**config.mk**
```make
export PLATFORM = ihp-sg13g2
export DESIGN_NAME = pixel_plotter
export DESIGN_NICKNAME = d
export VERILOG_FILES = /design/src/rtl/draw_pkg.sv /design/src/rtl/pixel_fifo.sv /design/src/rtl/pixel_plotter.sv
export SDC_FILE = /design/constraint.sdc
export NUM_CORES = 1
export LEC_CHECK = 0
export CORE_MARGIN = 20
export CORE_UTILIZATION = 40
export CTS_BUF_LIST = sg13g2_buf_2 sg13g2_buf_4 sg13g2_buf_8
export DETAILED_ROUTE_END_ITERATION = 16
export DONT_BUFFER_PORTS = 1
export GPL_TIMING_DRIVEN = 0
export PLACE_DENSITY = 0.64
export RECOVER_POWER = 100
export SLEW_MARGIN = 5
export SYNTH_ARGS = -nofsm -noshare
export SYNTH_HDL_FRONTEND = slang
export SYNTH_SLANG_ARGS = --single-unit
```
**constraint.sdc**
```tcl
create_clock -name clock -period 2.69 [get_ports clock]
set_input_delay 0.1345 -clock clock [delete_from_list [all_inputs] [get_ports clock]]
set_output_delay 0.1345 -clock clock [all_outputs]
set_load 0.03 [all_outputs]
```
**src/rtl/draw_pkg.sv**
```systemverilog
// Shared types and constants for the drawer -> VGA pixel path.
package draw_pkg;

    localparam int COORD_W  = 9;
    localparam int COLOUR_W = 9;

    localparam logic [COORD_W-1:0] SCREEN_W = 9'd320;
    localparam logic [COORD_W-1:0] SCREEN_H = 9'd240;

    typedef struct packed {
        logic [COORD_W-1:0]  x;
        logic [COORD_W-1:0]  y;
        logic [COLOUR_W-1:0] colour;
    } pixel_t;

    localparam logic [1:0] FRAME_IDLE   = 2'd0;
    localparam logic [1:0] FRAME_DRAIN  = 2'd1;
    localparam logic [1:0] FRAME_SIGNAL = 2'd2;

    function automatic logic on_screen(input logic [COORD_W-1:0] px,
                                       input logic [COORD_W-1:0] py);
        return (px < SCREEN_W) && (py < SCREEN_H);
    endfunction

endpackage

```
**src/rtl/pixel_fifo.sv**
```systemverilog
// First-word-fall-through pixel FIFO; head entry is always visible on dout.
module pixel_fifo
    import draw_pkg::*;
#(
    parameter int DEPTH = 4
) (
    input  logic                     clock,
    input  logic                     resetn,
    input  logic                     push,
    input  logic                     pop,
    input  pixel_t                   din,
    output pixel_t                   dout,
    output logic                     full,
    output logic                     empty,
    output logic [$clog2(DEPTH):0]   count
);

    localparam int AW = $clog2(DEPTH);
    localparam logic [AW:0] FULL_COUNT = DEPTH[AW:0];

    pixel_t          mem [DEPTH];
    logic [AW-1:0]   rd_ptr;
    logic [AW-1:0]   wr_ptr;
    logic            do_push;
    logic            do_pop;

    assign full    = (count == FULL_COUNT);
    assign empty   = (count == '0);
    assign do_pop  = pop && !empty;
    // A push into a full FIFO is legal only when the head leaves in the same cycle.
    assign do_push = push && (!full || do_pop);
    assign dout    = mem[rd_ptr];

    always_ff @(posedge clock) begin
        if (do_push) begin
            mem[wr_ptr] <= din;
        end
    end

    always_ff @(posedge clock or negedge resetn) begin
        if (!resetn) begin
            rd_ptr <= '0;
            wr_ptr <= '0;
            count  <= '0;
        end else begin
            if (do_push) wr_ptr <= wr_ptr + 1'b1;
            if (do_pop)  rd_ptr <= rd_ptr + 1'b1;
            case ({do_push, do_pop})
                2'b10:   count <= count + 1'b1;
                2'b01:   count <= count - 1'b1;
                default: ;
            endcase
        end
    end

endmodule

```
**src/rtl/pixel_plotter.sv**
```systemverilog
// Drawer-side pixel builder: position/colour latching, visibility filter,
// FIFO to the VGA adapter, and end-of-frame signalling once everything is out.
//
// state        | meaning
// FRAME_IDLE   | no frame end pending
// FRAME_DRAIN  | done seen, waiting for the FIFO to empty
// FRAME_SIGNAL | frame_done high for this one cycle
module pixel_plotter
    import draw_pkg::*;
#(
    parameter int                  DEPTH       = 4,
    parameter logic [COLOUR_W-1:0] TRANSPARENT = 9'h1FF
) (
    input  logic                clock,
    input  logic                resetn,
    input  logic                ld_xy,
    input  logic                ld_pos,
    input  logic                ld_colour,
    input  logic                draw_pixel,
    input  logic                done,
    input  logic [COORD_W-1:0]  x,
    input  logic [COORD_W-1:0]  y,
    input  logic [COORD_W-1:0]  dx,
    input  logic [COORD_W-1:0]  dy,
    input  logic [COLOUR_W-1:0] colour,
    input  logic                clear,
    output logic [COORD_W-1:0]  vga_x,
    output logic [COORD_W-1:0]  vga_y,
    output logic [COLOUR_W-1:0] vga_colour,
    output logic                vga_plot,
    input  logic                vga_ready,
    output logic                frame_done,
    output logic                overflow,
    output logic [15:0]         plotted
);

    logic [COORD_W-1:0]  base_x, base_y;
    logic [COORD_W-1:0]  pos_x, pos_y;
    logic                pos_off;
    logic [COLOUR_W-1:0] col;
    logic [COORD_W:0]    sum_x, sum_y;

    logic                visible, push_en, pop_en, drained;
    logic                fifo_full, fifo_empty;
    logic [$clog2(DEPTH):0] fifo_count;
    pixel_t              head;
    logic [1:0]          state, state_next;

    assign sum_x = {1'b0, base_x} + {1'b0, dx};
    assign sum_y = {1'b0, base_y} + {1'b0, dy};

    always_ff @(posedge clock or negedge resetn) begin
        if (!resetn) begin
            base_x  <= '0;
            base_y  <= '0;
            pos_x   <= '0;
            pos_y   <= '0;
            pos_off <= 1'b0;
            col     <= '0;
        end else begin
            if (ld_xy) begin
                base_x <= x;
                base_y <= y;
            end
            if (ld_pos) begin
                pos_x   <= sum_x[COORD_W-1:0];
                pos_y   <= sum_y[COORD_W-1:0];
                pos_off <= sum_x[COORD_W] | sum_y[COORD_W];
            end
            if (ld_colour) col <= colour;
        end
    end

    assign visible = draw_pixel && (col != TRANSPARENT) && !pos_off && on_screen(pos_x, pos_y);
    assign pop_en  = !fifo_empty && vga_ready;
    assign push_en = visible && (!fifo_full || pop_en);

    pixel_fifo #(.DEPTH(DEPTH)) u_fifo (
        .clock  (clock),
        .resetn (resetn),
        .push   (push_en),
        .pop    (pop_en),
        .din    ('{x: pos_x, y: pos_y, colour: col}),
        .dout   (head),
        .full   (fifo_full),
        .empty  (fifo_empty),
        .count  (fifo_count)
    );

    // Stale RAM contents are masked so the adapter sees zeros while idle.
    assign vga_plot   = !fifo_empty;
    assign vga_x      = fifo_empty ? '0 : head.x;
    assign vga_y      = fifo_empty ? '0 : head.y;
    assign vga_colour = fifo_empty ? '0 : head.colour;

    always_ff @(posedge clock or negedge resetn) begin
        if (!resetn) begin
            overflow <= 1'b0;
            plotted  <= '0;
        end else if (clear) begin
            overflow <= 1'b0;
            plotted  <= '0;
        end else begin
            if (visible && !push_en) overflow <= 1'b1;
            if (pop_en && (plotted != 16'hFFFF)) plotted <= plotted + 16'd1;
        end
    end

    assign drained = (fifo_count == '0) && !push_en;

    always_comb begin
        state_next = state;
        case (state)
            FRAME_IDLE:   if (done) state_next = drained ? FRAME_SIGNAL : FRAME_DRAIN;
            FRAME_DRAIN:  if (drained) state_next = FRAME_SIGNAL;
            FRAME_SIGNAL: state_next = FRAME_IDLE;
            default:      state_next = FRAME_IDLE;
        endcase
    end

    always_ff @(posedge clock or negedge resetn) begin
        if (!resetn) state <= FRAME_IDLE;
        else         state <= state_next;
    end

    assign frame_done = (state == FRAME_SIGNAL);

endmodule

```
### Word-level counts from Yosys, hierarchy flattened

Memory sizes are Yosys's and may differ from the RTL's.
Cells that the tools add are included.

| operators by class | value |
|---|---|
| reduce and logical (&&, ||, !) cells | 23 |
| add/sub/neg operators | 7 |
| multiplexer cells | 14 |
| shift operators | 0 |
| divide/modulo/power cells | 0 |
| bitwise logic cells | 1 |
| eq/ne operators | 9 |
| order comparisons | 2 |
| multipliers | 0 |

Operators with widths:

| kind | number |
|---|---|
| $mux 16 | 2 |
| $mux 9 | 3 |
| $add 9x9->10 | 2 |
| $add 16x1->16 const B | 1 |
| $ne 16x16->1 const B | 1 |
| $logic_and 1x1->1 | 11 |
| $lt 9x8->1 const B | 1 |
| $lt 9x9->1 const B | 1 |
| $ne 9x9->1 const B | 1 |
| $mux 2 | 3 |
| $pmux 3 s2 | 1 |
| $reduce_bool 2->1 | 3 |
| $add 2x1->2 const B | 2 |
| $eq 2x1->1 const B | 2 |
| $eq 2x2->1 const B | 2 |
| $logic_not 1->1 | 4 |
| $mux 1 | 4 |
| $ne 2x2->1 const B | 2 |
| $pmux 2 s2 | 1 |
| $add 3x1->3 const B | 1 |
| $eq 3x3->1 const B | 1 |
| $logic_not 3->1 | 1 |
| $sub 3x1->3 const B | 1 |
| $logic_not 2->1 | 1 |
| other kinds (3) | 4 |

| storage, ports and cells | value |
|---|---|
| output and inout bits | 46 |
| bits in read-only memories | 0 |
| bits in latches | 0 |
| word-level logic and storage cells | 69 |
| memories kept | 1 |
| input port bits | 54 |
| bits in registers | 72 |
| bits in writable memories | 108 |

Memories:

| name | words | bits a word | read ports | clocked after Yosys merged registers in | wr ports | line | source |
|---|---|---|---|---|---|---|---|
| u_fifo.mem | 4 | 27 | 1 | 0 | 1 | pixel_fifo.sv:21 | `pixel_t mem [DEPTH];` |

### Depth between registers and ports, before layout

Gate-level depths: netlist (run 1).

| depth | value |
|---|---|
| depth in word-level cells | 10 |
| gate-level depth with buffers | 10 |
| mapped depth without buffers | 7 |

### Hierarchy

From an unflattened synthesis (run 1), not the netlist that was laid out.

| second synthesis, totals | value |
|---|---|
| cell total of the unflattened synthesis | 684 |
| area, all modules | 16,191.5 sq um |

By module, submodules not included:

| module | times used | seq. area each (sq um) | cells an instance | area each (sq um) |
|---|---|---|---|---|
| pixel_fifo | 1 | 5,633.7 | 315 | 9,717.9 |
| pixel_plotter | 1 | 3,184.3 | 369 | 6,473.6 |

### Worst setup path before layout (run 1)

Ideal clock, no wire load.

| timing path | value |
|---|---|
| path type | reg2reg |
| start | reg plotted[3] |
| end | reg plotted[6] |
| period minus slack after synthesis | 1,310 ps |
| data arrival time | 1,190 ps |
| cell stages (with the launch flop) | 9 |
| buffers on the path | 1 |
| setup time | 120 ps |
| required time | 2,570 ps |
| path slack | 1,380 ps |
| path through | dfrbpq_1 nand4_1 nor3_2 nand4_1 nand4_1 buf_4 nor2_1 xnor2_1 nor2_2 |

| on the way | value |
|---|---|
| longest elaborated chain between the ends | 3 |
| elaborated cells between the ends (all ways) | 6 |
| classes of those cells | 1 x add/sub; 1 x eq/ne; 2 x mux; 2 x reduce/logical |

RTL lines:

| item | line | source |
|---|---|---|
| start, declared | pixel_plotter.sv:34 | `output logic [15:0] plotted` |
| start signal, assigned | pixel_plotter.sv:105 | `if (pop_en && (plotted != 16'hFFFF)) plotted <= plotted + 16'd1;` |
| $add 16x1->16 / $ne 16x16->1 (equally long branches) | pixel_plotter.sv:105 |  |
| $mux 16 / $logic_and 1x1->1 (equally long branches) | pixel_plotter.sv:105 |  |
| $mux 16 / $reduce_bool 2->1 (equally long branches) | - |  |

Parallel ways exist; a longest one is shown, timed or not. The select of a mux whose other input is x is not followed.
A chain may end at the register's enable or synchronous reset.

### Worst setup path after layout (run 1)

| timing path | value |
|---|---|
| start | reg col[7] |
| end | mem u_fifo.mem[1][12] in the netlist's numbering |

| on the way | value |
|---|---|
| longest elaborated chain between the ends | 8 |

RTL lines:

| item | line | source |
|---|---|---|
| start, declared | pixel_plotter.sv:40 | `logic [COLOUR_W-1:0] col;` |
| start signal, assigned | pixel_plotter.sv:70 | `if (ld_colour) col <= colour;` |
| $ne 9x9->1 | pixel_plotter.sv:74 | `assign visible = draw_pixel && (col != TRANSPARENT) && !pos_off && on_screen(pos_x, pos_y);` |
| $logic_and 1x1->1 (3 in series) | pixel_plotter.sv:74 |  |
| $logic_and 1x1->1 | pixel_plotter.sv:76 | `assign push_en = visible && (!fifo_full \|\| pop_en);` |
| $logic_and 1x1->1 | pixel_fifo.sv:31 | `assign do_push = push && (!full \|\| do_pop);` |
| $mux 1 | pixel_fifo.sv:35 | `if (do_push) begin` |
| $mux 1 (not written as such) | pixel_fifo.sv:36 | `mem[wr_ptr] <= din;` |
| end, declared | pixel_fifo.sv:21 |  |

Every way passes these cells.

==> results.yml, run 1 <==
route:
  drc: 0
  ant_nets: 0
  drt_pass1_iterations: 4
  via_per_inst: 5.763
  metal4_wirelength_um: 399
  wl_metal2_mm: 14.64
  wl_per_cell_um: 29.45
  totalWireLength_mm: 27.48
  wl_metal3_mm: 12.44
  first_iter_violations: 259
  vias: 5377
synth:
  syn_area_um2: 15890
  synth-xor-area-share: 0.04751
  synth.avg_cell_area_um2: 22.86
  yosys.area_share.simple: 0.09615
  yosysWarnings: 1
  synth_top_area_frac: 0.5550
  synth-compound-area-share: 0.03516
  synth_comb_area_leader: "multiplexers"
  syn_inst: 695
  synth.area.top_cells: "dfrbpq_1 (55%), mux2_1 (16%), mux4_1 (6.5%), xnor2_1 (3.6%), nor2_1 (2.1%)"
  yosysTopAreaCell: "dfrbpq_1"
  yosysUniqueCellTypes: 34
  ys_ff_latch: 180
  synth_flop_cell: "dfrbpq_1"
  muxShareOfSynthArea: 0.2212
  synthTopCellsByCount: "dfrbpq_1 (180), mux2_1 (137), nor2_1 (47)"
  synth-seq-area-share: 0.5550
  post-synth-top-count-cell: "dfrbpq_1"
pwr:
  p_total_mw: 9.261
  seqPwrFrac: 0.546
  clkPwrFrac: 0.230
  combinationalPowerShare: 0.223
  p_leak_nw: 1404
  power.internal_mw: 7.252
  p_per_area_nw_per_um2: 499.7
  ir_drop_mv: 5.121
  switchingPower_mw: 2.007
  swShare: 0.2168
global_route:
  grt.total_usage: 0.06358
  top_usage_layer: "Metal2"
  grt-ovfl-total: 0
  grt_pass1_vias: 5797
  metal2_usage: 0.1538
  antenna_found_initial: 0
  use_metal4: 0
  grt_max_degree: 39
  use_metal3: 0.1055
  grt_pass1_wl_mm: 41.67
placed_design:
  gp_congestion: 0.5178
  hpwl_mm: 19.88
  port_buffers: 0
clocking:
  cts_sinks: 180
  tritoncts: "built"
  cts_max_level: 5
  cts_root_buf: "buf_8"
  clk_latency_ps: 310
  numCtsBuffers: 49
  cts_setup_buffers: 0
  clk_pin_slew_ps: 30
  cts_buffer_depth: 3
critical_path:
  crit_path_start_kind: "register"
  crit_type: "reg -> reg"
  cp_data_arrival_time_ps: 2590
  critPathMaxFanout: 8
  cp-end-kind: "register"
  crit_start: "col[7]"
  cp.required_ps: 2880
  reg2reg_from: "col[7]"
die:
  die_y_um: 239.3
  ios: 100
  nWellTaps: 0
  die_w_um: 239.3
  design.die.area_um2: 57270
  rows: 52
  fp.coreArea_um2: 39060
  initial_core_util: 0.4068
sta:
  fin_worst_skew_ps: 13.48
  hold_viol_final: 0
  drv_fanout: 2
  period_share: 0.8939
  rsz0062_at_grt: "no"
  finalSetupTns_ps: 0
  max_freq_mhz: 415.9
  period_needed_ps: 2404
  setup_violations: 0
  tightestPinTransition_ps: 1026
  slew_headroom: 0.5907
  slew_viol_final: 0
finish:
  drive_above_1_share: 0.07610
  fin_nets: 977
  syn2layout_area_growth_pct: 16.65
  antennaDiodeCount: 0
hold_path:
  hp-class: "in -> reg"
  hp-start: "ld_xy"
outcome:
  violations: "max-fanout violations"
  outcome: "finished with violations"
job:
  drv_cap: 0
==> critical path, stage by stage (launching register included) <==
cell,delay [ps]
dfrbpq_1,240
and4_1,120
nand4_1,90
nand4_1,190
buf_4,140
buf_1,150
nor2_2,140
nand2_1,110
nor2_1,110
buf_8,100
buf_1,240
buf_1,180
buf_1,270
mux2_1,220
==> what timing repair did <==
| action | 4_1_cts | 5_1_grt |
|---|---|---|
| hold buffers | 32 | 1 |
| gates resized for setup | 0 | 1 |
| setup endpoints to repair | 0 | 7 |
| hold endpoints to repair | 69 | 34 |
==> routing by layer <==
metal,share of wire,up-vias
Metal1,-,2965
Metal2,0.53,2363
Metal3,0.45,49
Metal4,0.015,0
Metal5,0,-
==> layout make-up <==
type	count	area, µm²
fillers	2169	20530
flip-flops and latches	180	8818
multi-input cells	444	6316
clock buffers	49	1156
repair buffers	70	800.2
tie cells	108	783.8
plain buffers	51	491.7
inverters	19	103.4
clock inverters	12	65.32
==> metrics by stage <==
step | worst slack (ps) | instances | hold WS [ps] | instance area [µm²] | utilization
finish | 285.5 | 933 | 32.54 | 18530 | 0.4745
global route | 17.07 | 933 | 13.35 | 18530 | 0.4745
CTS | 158.0 | 926 | 13.58 | 18630 | 0.4771
detailed placement | 190.8 | 833 | 241.6 | 16890 | 0.4324
global placement | 1009 | 802 | 236.3 | 16670 | 0.4267
floorplan | 1380 | 802 | 231.5 | 16670 | -
==> power by group through the flow <==
stage / registers [mW] / clock network (mW) / logic, mW
2_1_floorplan: 4.99 / 0 / 1.71
4_1_cts: 5.07 / 2.16 / 2.12
6_report: 5.06 / 2.13 / 2.07
5_1_grt: 5.13 / 2.28 / 2.25
3_3_place_gp: 5.09 / 0 / 2.00
3_5_place_dp: 5.10 / 0 / 2.07
==> sequential cells by signal, summed over array words and instances (netlist names), 3 cells and up <==
| name | flops |
|---|---|
| u_fifo.count | 3 |
| plotted | 16 |
| base_x | 9 |
| pos_x | 9 |
| pos_y | 9 |
| col | 9 |
| base_y | 9 |
| u_fifo.mem | 108 |
==> logic make-up (layout without fill, tap and decap cells) <==
group / after synthesis / count (layout)
DFF: 180 / 180
and+or+nand+nor: 171 / 171
muxes: 164 / 164
buffers and inverters: 70 / 201
AOI/OAI and AO/OA: 57 / 57
xor gates and xnor gates: 52 / 52
other: 1 / 108
==> layout by cell type (no fill, tap or decap), types with 2 or more instances in the layout <==
| cell | instances |
|---|---|
| a22oi_1 | 5 |
| nor4_1 | 2 |
| xor2_1 | 13 |
| dlygate4sd3_1 | 32 |
| tiehi | 108 |
| buf_8 | 54 |
| mux2_1 | 137 |
| buf_4 | 3 |
| nor2_2 | 2 |
| a221oi_1 | 4 |
| dfrbpq_1 | 180 |
| nor2_1 | 51 |
| xnor2_1 | 39 |
| and3_1 | 4 |
| nor2b_1 | 32 |
| a21oi_1 | 23 |
| nand3b_1 | 4 |
| or2_1 | 5 |
| buf_2 | 11 |
| buf_1 | 70 |
| mux4_1 | 27 |
| inv_1 | 31 |
| or3_1 | 2 |
| o21ai_1 | 22 |
| nand3_1 | 10 |
| nand4_1 | 11 |
| and2_1 | 9 |
| nand2_1 | 23 |
| a21o_1 | 3 |
| nor3_1 | 13 |
==> path summary, 6_finish.rpt <==
| kind | cells past startpoint | slack, ps | endpoint |
|---|---|---|---|
| max | 13 | 290 | u_fifo.mem[1][12] |
| min | 2 | 30 | base_x[4] |
| max reg2reg | 13 | 290 | u_fifo.mem[1][12] |
| min reg2reg | 1 | 270 | u_fifo.mem[2][17] |
| max in group asynchronous | 3 | 1700 | pos_y[1] |
| min in group asynchronous | 1 | 470 | col[6] |
(Power assumes the default switching activity.)
==> run 2: changes to the inputs <==
--- a/config.mk
+++ b/config.mk
@@ -11,6 +11,7 @@
 export DETAILED_ROUTE_END_ITERATION = 16
 export DONT_BUFFER_PORTS = 1
 export GPL_TIMING_DRIVEN = 0
+export MAX_ROUTING_LAYER = Metal4
 export PLACE_DENSITY = 0.64
 export RECOVER_POWER = 100
 export SLEW_MARGIN = 5
==> run 2 against run 1 <==
Against the previous run: the run still ends with max-fanout violations unresolved; first-iteration DRC count decreased by 4.6%; via count increased by 0.69%; routed wire length increased by 0.32%; sequential share of layout area unchanged; die area unchanged; register-to-register slack got worse by 20 ps; sequential power about the same; cell count unchanged; power about the same; critical path type unchanged; highest routed layer unchanged.
==> results.yml, run 2 (synthesis gave the netlist of run 1 again) <==
die:
  die_w_um: 239.3
  fp.coreArea_um2: 39060
  die_y_um: 239.3
  design.die.area_um2: 57270
  nWellTaps: 0
  initial_core_util: 0.4068
  ios: 100
  rows: 52
sta:
  rsz0062_at_grt: "no"
  tightestPinTransition_ps: 1016
  slew_headroom: 0.5948
  period_share: 0.9002
  period_needed_ps: 2422
  max_freq_mhz: 413.0
  slew_viol_final: 0
  drv_fanout: 2
  setup_violations: 0
  fin_worst_skew_ps: 10.14
  hold_viol_final: 0
  finalSetupTns_ps: 0
global_route:
  grt-ovfl-total: 0
  grt.total_usage: 0.08789
  grt_max_degree: 39
  grt_pass1_wl_mm: 41.69
  antenna_found_initial: 0
  grt_pass1_vias: 5836
finish:
  largest_reg_flops: 108
  largest_registers: "u_fifo.mem x108, plotted x16"
  final_common_cell: "dfrbpq_1"
  final-instance-count-excl-fill: 933
  fillers: 2169
  syn2layout_area_growth_pct: 16.65
  antennaDiodeCount: 0
  drive_above_1_share: 0.07610
  layout_common_cells: "dfrbpq_1 (180), mux2_1 (137), tiehi (108)"
  fin_nets: 977
  top_register: "u_fifo.mem"
pwr:
  ir_drop_mv: 5.184
  p_leak_nw: 1404
  p_per_area_nw_per_um2: 500.0
clocking:
  cts_buffer_depth: 3
  tritoncts: "built"
  clk_pin_slew_ps: 30
  cts_root_buf: "buf_8"
  numCtsBuffers: 49
  cts_sinks: 180
  clk_latency_ps: 310
  cts_max_level: 5
route:
  wl_metal2_mm: 14.94
  metal4_wirelength_um: 115
  wl_per_cell_um: 29.55
  first_iter_violations: 247
  via_per_inst: 5.803
  vias: 5414
  ant_nets: 0
  drc: 0
  wl_metal3_mm: 12.51
  totalWireLength_mm: 27.57
  drt_pass1_iterations: 4
critical_path:
  cp-end-kind: "register"
  cp.required_ps: 2880
  crit_path_top_delay_cell: "buf_1"
  crit_path_start_kind: "register"
  crit_path_max_incr_delay_ps: 280
  reg2reg_from: "col[7]"
  path_buf_inv: 6
  crit_path_end: "u_fifo.mem[1][15]"
  cp.depth: 13
  worst_path_most_repeated_cell: "buf_1"
  crit_chain: "and4_1 > nand4_1 > nand4_1 > buf_4 > buf_1 > nor2_2 > nand2_1 > nor2_1 > buf_8 > buf_1 > buf_1 > buf_1 > mux2_1"
  crit_start: "col[7]"
  reg2reg_depth: 13
  worst-r2r-setup-slack_ps: 270
  rr_endpoint: "u_fifo.mem[1][15]"
  path_delay_family: "buffers and inverters"
  crit_type: "reg -> reg"
  critPathMaxFanout: 8
  cp_data_arrival_time_ps: 2610
placed_design:
  hpwl_mm: 19.88
  gp_congestion: 0.6421
  port_buffers: 0
  dpl.cell_count: 833
job:
  drv_cap: 0
outcome:
  violations: "max-fanout violations"
  outcome: "finished with violations"
hold_path:
  hp-class: "in -> reg"
run 2: cell counts in the layout (fill, tap and decap cells not counted):
No cell type changed its count.
run 2: worst register-to-register path, stage delays in order (launching register included):
cell      delay [ps]
dfrbpq_1         240
and4_1           120
nand4_1           90
nand4_1          190
buf_4            140
buf_1            150
nor2_2           140
nand2_1          110
nor2_1           110
buf_8            100
buf_1            240
buf_1            180
buf_1            280
mux2_1           220
run 2: worst min-delay path by stage:
stage,slack [ps],cells after the start,endpoint,start
floorplan,230,0,base_x[0],resetn
global placement,240,2,base_x[4],x[4]
detailed placement,240,2,base_y[6],y[6]
CTS,10,2,base_x[4],ld_xy
global route,9,2,base_x[4],ld_xy
finish,30,2,base_x[4],ld_xy
run 2: final cells by class:
type	instances	area [µm²]	share of cell area
flip-flops and latches	180	8818	0.4758
multi-input cells	444	6316	0.3408
clock buffers	49	1156	0.06236
repair buffers	70	800.2	0.04317
tie cells	108	783.8	0.04229
plain buffers	51	491.7	0.02653
inverters	19	103.4	0.005580
clock inverters	12	65.32	0.003524
run 2: what timing repair did:
action,in CTS,in global routing
hold endpoints to repair,69,34
endpoints found under the setup margin,0,6
setup buffers,0,0
gates resized for setup,0,1
hold buffers,32,1
run 2: power by group:
part	internal [mW]	switching (mW)
registers	4.75	0.308
clock network	1.35	0.785
logic	1.15	0.920
total	7.25	2.01
run 2: per-stage QoR:
step	power [mW]	util	area (µm²)	hold WS, ps	setup WS (ps)
after floorplan	6.692	-	16670	231.5	1380
after global routing	9.664	0.4745	18530	9.413	20.61
final	9.266	0.4745	18530	32.34	268.4
after CTS	9.350	0.4771	18630	13.58	158.0
after detailed placement	7.170	0.4324	16890	241.6	190.8
after global placement	7.088	0.4267	16670	236.3	1009
run 2: per-layer routing:
layer   vias to the layer above  share of wire  global-route usage
Metal1                     2965              -                   -
Metal4                        0         0.0042                   0
Metal2                     2413           0.54              0.1532
Metal3                       36           0.45              0.1055
Metal5                        -              0                   -
==> run 3: changes to the inputs <==
--- a/config.mk
+++ b/config.mk
@@ -8,11 +8,12 @@
 export CORE_MARGIN = 20
 export CORE_UTILIZATION = 40
 export CTS_BUF_LIST = sg13g2_buf_2 sg13g2_buf_4 sg13g2_buf_8
+export CTS_CLUSTER_SIZE = 6
 export DETAILED_ROUTE_END_ITERATION = 16
 export DONT_BUFFER_PORTS = 1
 export GPL_TIMING_DRIVEN = 0
 export MAX_ROUTING_LAYER = Metal4
-export PLACE_DENSITY = 0.64
+export PLACE_DENSITY_LB_ADDON = 0.12
 export RECOVER_POWER = 100
 export SLEW_MARGIN = 5
 export SYNTH_ARGS = -nofsm -noshare
==> run 3 against run 2 <==
Against the previous run: the flow still finishes with violations (max-fanout violations); flip-flop and latch count stayed put; clock power about the same; combinational power is essentially flat; setup slack improved by 34 ps; non-clock buffer count is 6 higher; utilization increased by 0.27 points; critical path type unchanged; largest cell class unchanged.
==> results.yml, run 3 (synthesis gave the netlist of run 1 again) <==
outcome:
  outcome: "finished with violations"
  violations: "max-fanout violations"
route:
  wl_per_cell_um: 30.96
  totalWireLength_mm: 29.07
  via_per_inst: 5.922
  vias: 5561
  first_iter_violations: 210
  drt_pass1_iterations: 4
  ant_nets: 0
  drc: 0
critical_path:
  cp_data_arrival_time_ps: 2570
  crit_type: "reg -> reg"
  critPathMaxFanout: 8
  cp.required_ps: 2870
  cp-end-kind: "register"
  crit_path_start_kind: "register"
sta:
  period_needed_ps: 2387
  max_freq_mhz: 418.9
  hold_viol_final: 0
  drv_fanout: 1
  tightestPinTransition_ps: 450.1
  worst_slack_ps: 302.8
  setup_violations: 0
  fin_hold_ws_ps: 25.59
  finalSetupTns_ps: 0
  fin_worst_skew_ps: 4.949
  period_share: 0.8874
  rsz0062_at_grt: "no"
  slew_headroom: 0.8205
  slew_viol_final: 0
die:
  ios: 100
  die_y_um: 239.3
  rows: 52
  initial_core_util: 0.4068
  fp.coreArea_um2: 39060
  die_w_um: 239.3
  nWellTaps: 0
  design.die.area_um2: 57270
clocking:
  cts_root_buf: "buf_8"
  clk_pin_slew_ps: 30
  cts_setup_buffers: 0
  tritoncts: "built"
  numCtsBuffers: 49
  clk_latency_ps: 300
  cts_buffer_depth: 3
  cts_sinks: 180
  cts_max_level: 5
finish:
  largest_reg_flops: 108
  fin_nets: 983
  multi_input_area_um2: 6316
  seqCellArea_um2: 8818
  final-instance-count-excl-fill: 939
  fin_area_um2: 18640
  fillers: 2196
  drive_above_1_share: 0.07881
  largest_registers: "u_fifo.mem x108, plotted x16"
  antennaDiodeCount: 0
  top_register: "u_fifo.mem"
  final_common_cell: "dfrbpq_1"
  fin_util: 0.4772
  syn2layout_area_growth_pct: 17.31
  layout_common_cells: "dfrbpq_1 (180), mux2_1 (137), tiehi (108)"
placed_design:
  pre_cts_slack_ps: 138.9
  dpl_cell_area_um2: 16880
  gp_congestion: 0.6400
  hpwl_mm: 20.94
  port_buffers: 0
  dpl.cell_count: 832
job:
  drv_cap: 0
pwr:
  p_total_mw: 9.285
  p_leak_nw: 1395
  p_per_area_nw_per_um2: 498.1
  ir_drop_mv: 9.363
global_route:
  grt.total_usage: 0.09227
  grt_pass1_wl_mm: 44.17
  grt-ovfl-total: 0
  grt_max_degree: 26
  antenna_found_initial: 0
  grt_pass1_vias: 6187
hold_path:
  hp-class: "in -> reg"
[run 3: cell types whose count changed in the layout (fill, tap and decap cells not counted), sizes merged]
cell and change:
buf +3, dlygate4sd3 +3
[run 3: critical path: stages, from the launching register on]
cell,delay [ps]
dfrbpq_1,220
and4_1,130
nand4_1,90
nand4_1,270
buf_4,160
buf_1,150
nor2_2,140
nand2_1,110
nor2_1,110
buf_8,100
buf_2,180
buf_8,130
buf_1,250
mux2_1,230
[run 3: report_power, final]
part	total [mW]	switching [mW]	internal, mW
Clock	2.12	0.775	1.35
Combinational	2.09	0.930	1.16
Sequential	5.07	0.321	4.75
[run 3: final cells by class]
cell class,instances,share of cell area
plain buffers,51,0.02803
multi-input cells,444,0.3389
repair buffers,76,0.04692
inverters,19,0.005549
flip-flops and latches,180,0.4731
clock buffers,49,0.06201
clock inverters,12,0.003504
tie cells,108,0.04205
[run 3: routing by layer]
metal	wire (µm)	vias up	track usage	share of wire
Metal1	-	2975	-	-
Metal2	15700	2534	0.1634	0.54
Metal3	13000	52	0.1087	0.45
Metal4	370	0	0.0001511	0.013
Metal5	0	-	-	0
[run 3: what timing repair did]
action,4_1_cts,5_1_grt
hold buffers,34,1
endpoints found under the hold margin,55,1
setup endpoints to repair,0,36
resized for setup,0,3
[run 3: path summary, 6_finish.rpt]
check / from / endpoint / slack, ps / depth (start not counted)
max: col[4] / u_fifo.mem[1][9] / 300 / 13
max in group asynchronous: resetn / pos_off / 1700 / 3
min: ld_xy / base_x[4] / 30 / 2
min reg2reg: u_fifo.mem[2][17] / u_fifo.mem[2][17] / 270 / 1
min in group asynchronous: resetn / pos_x[5] / 380 / 1
max reg2reg: col[4] / u_fifo.mem[1][9] / 300 / 13
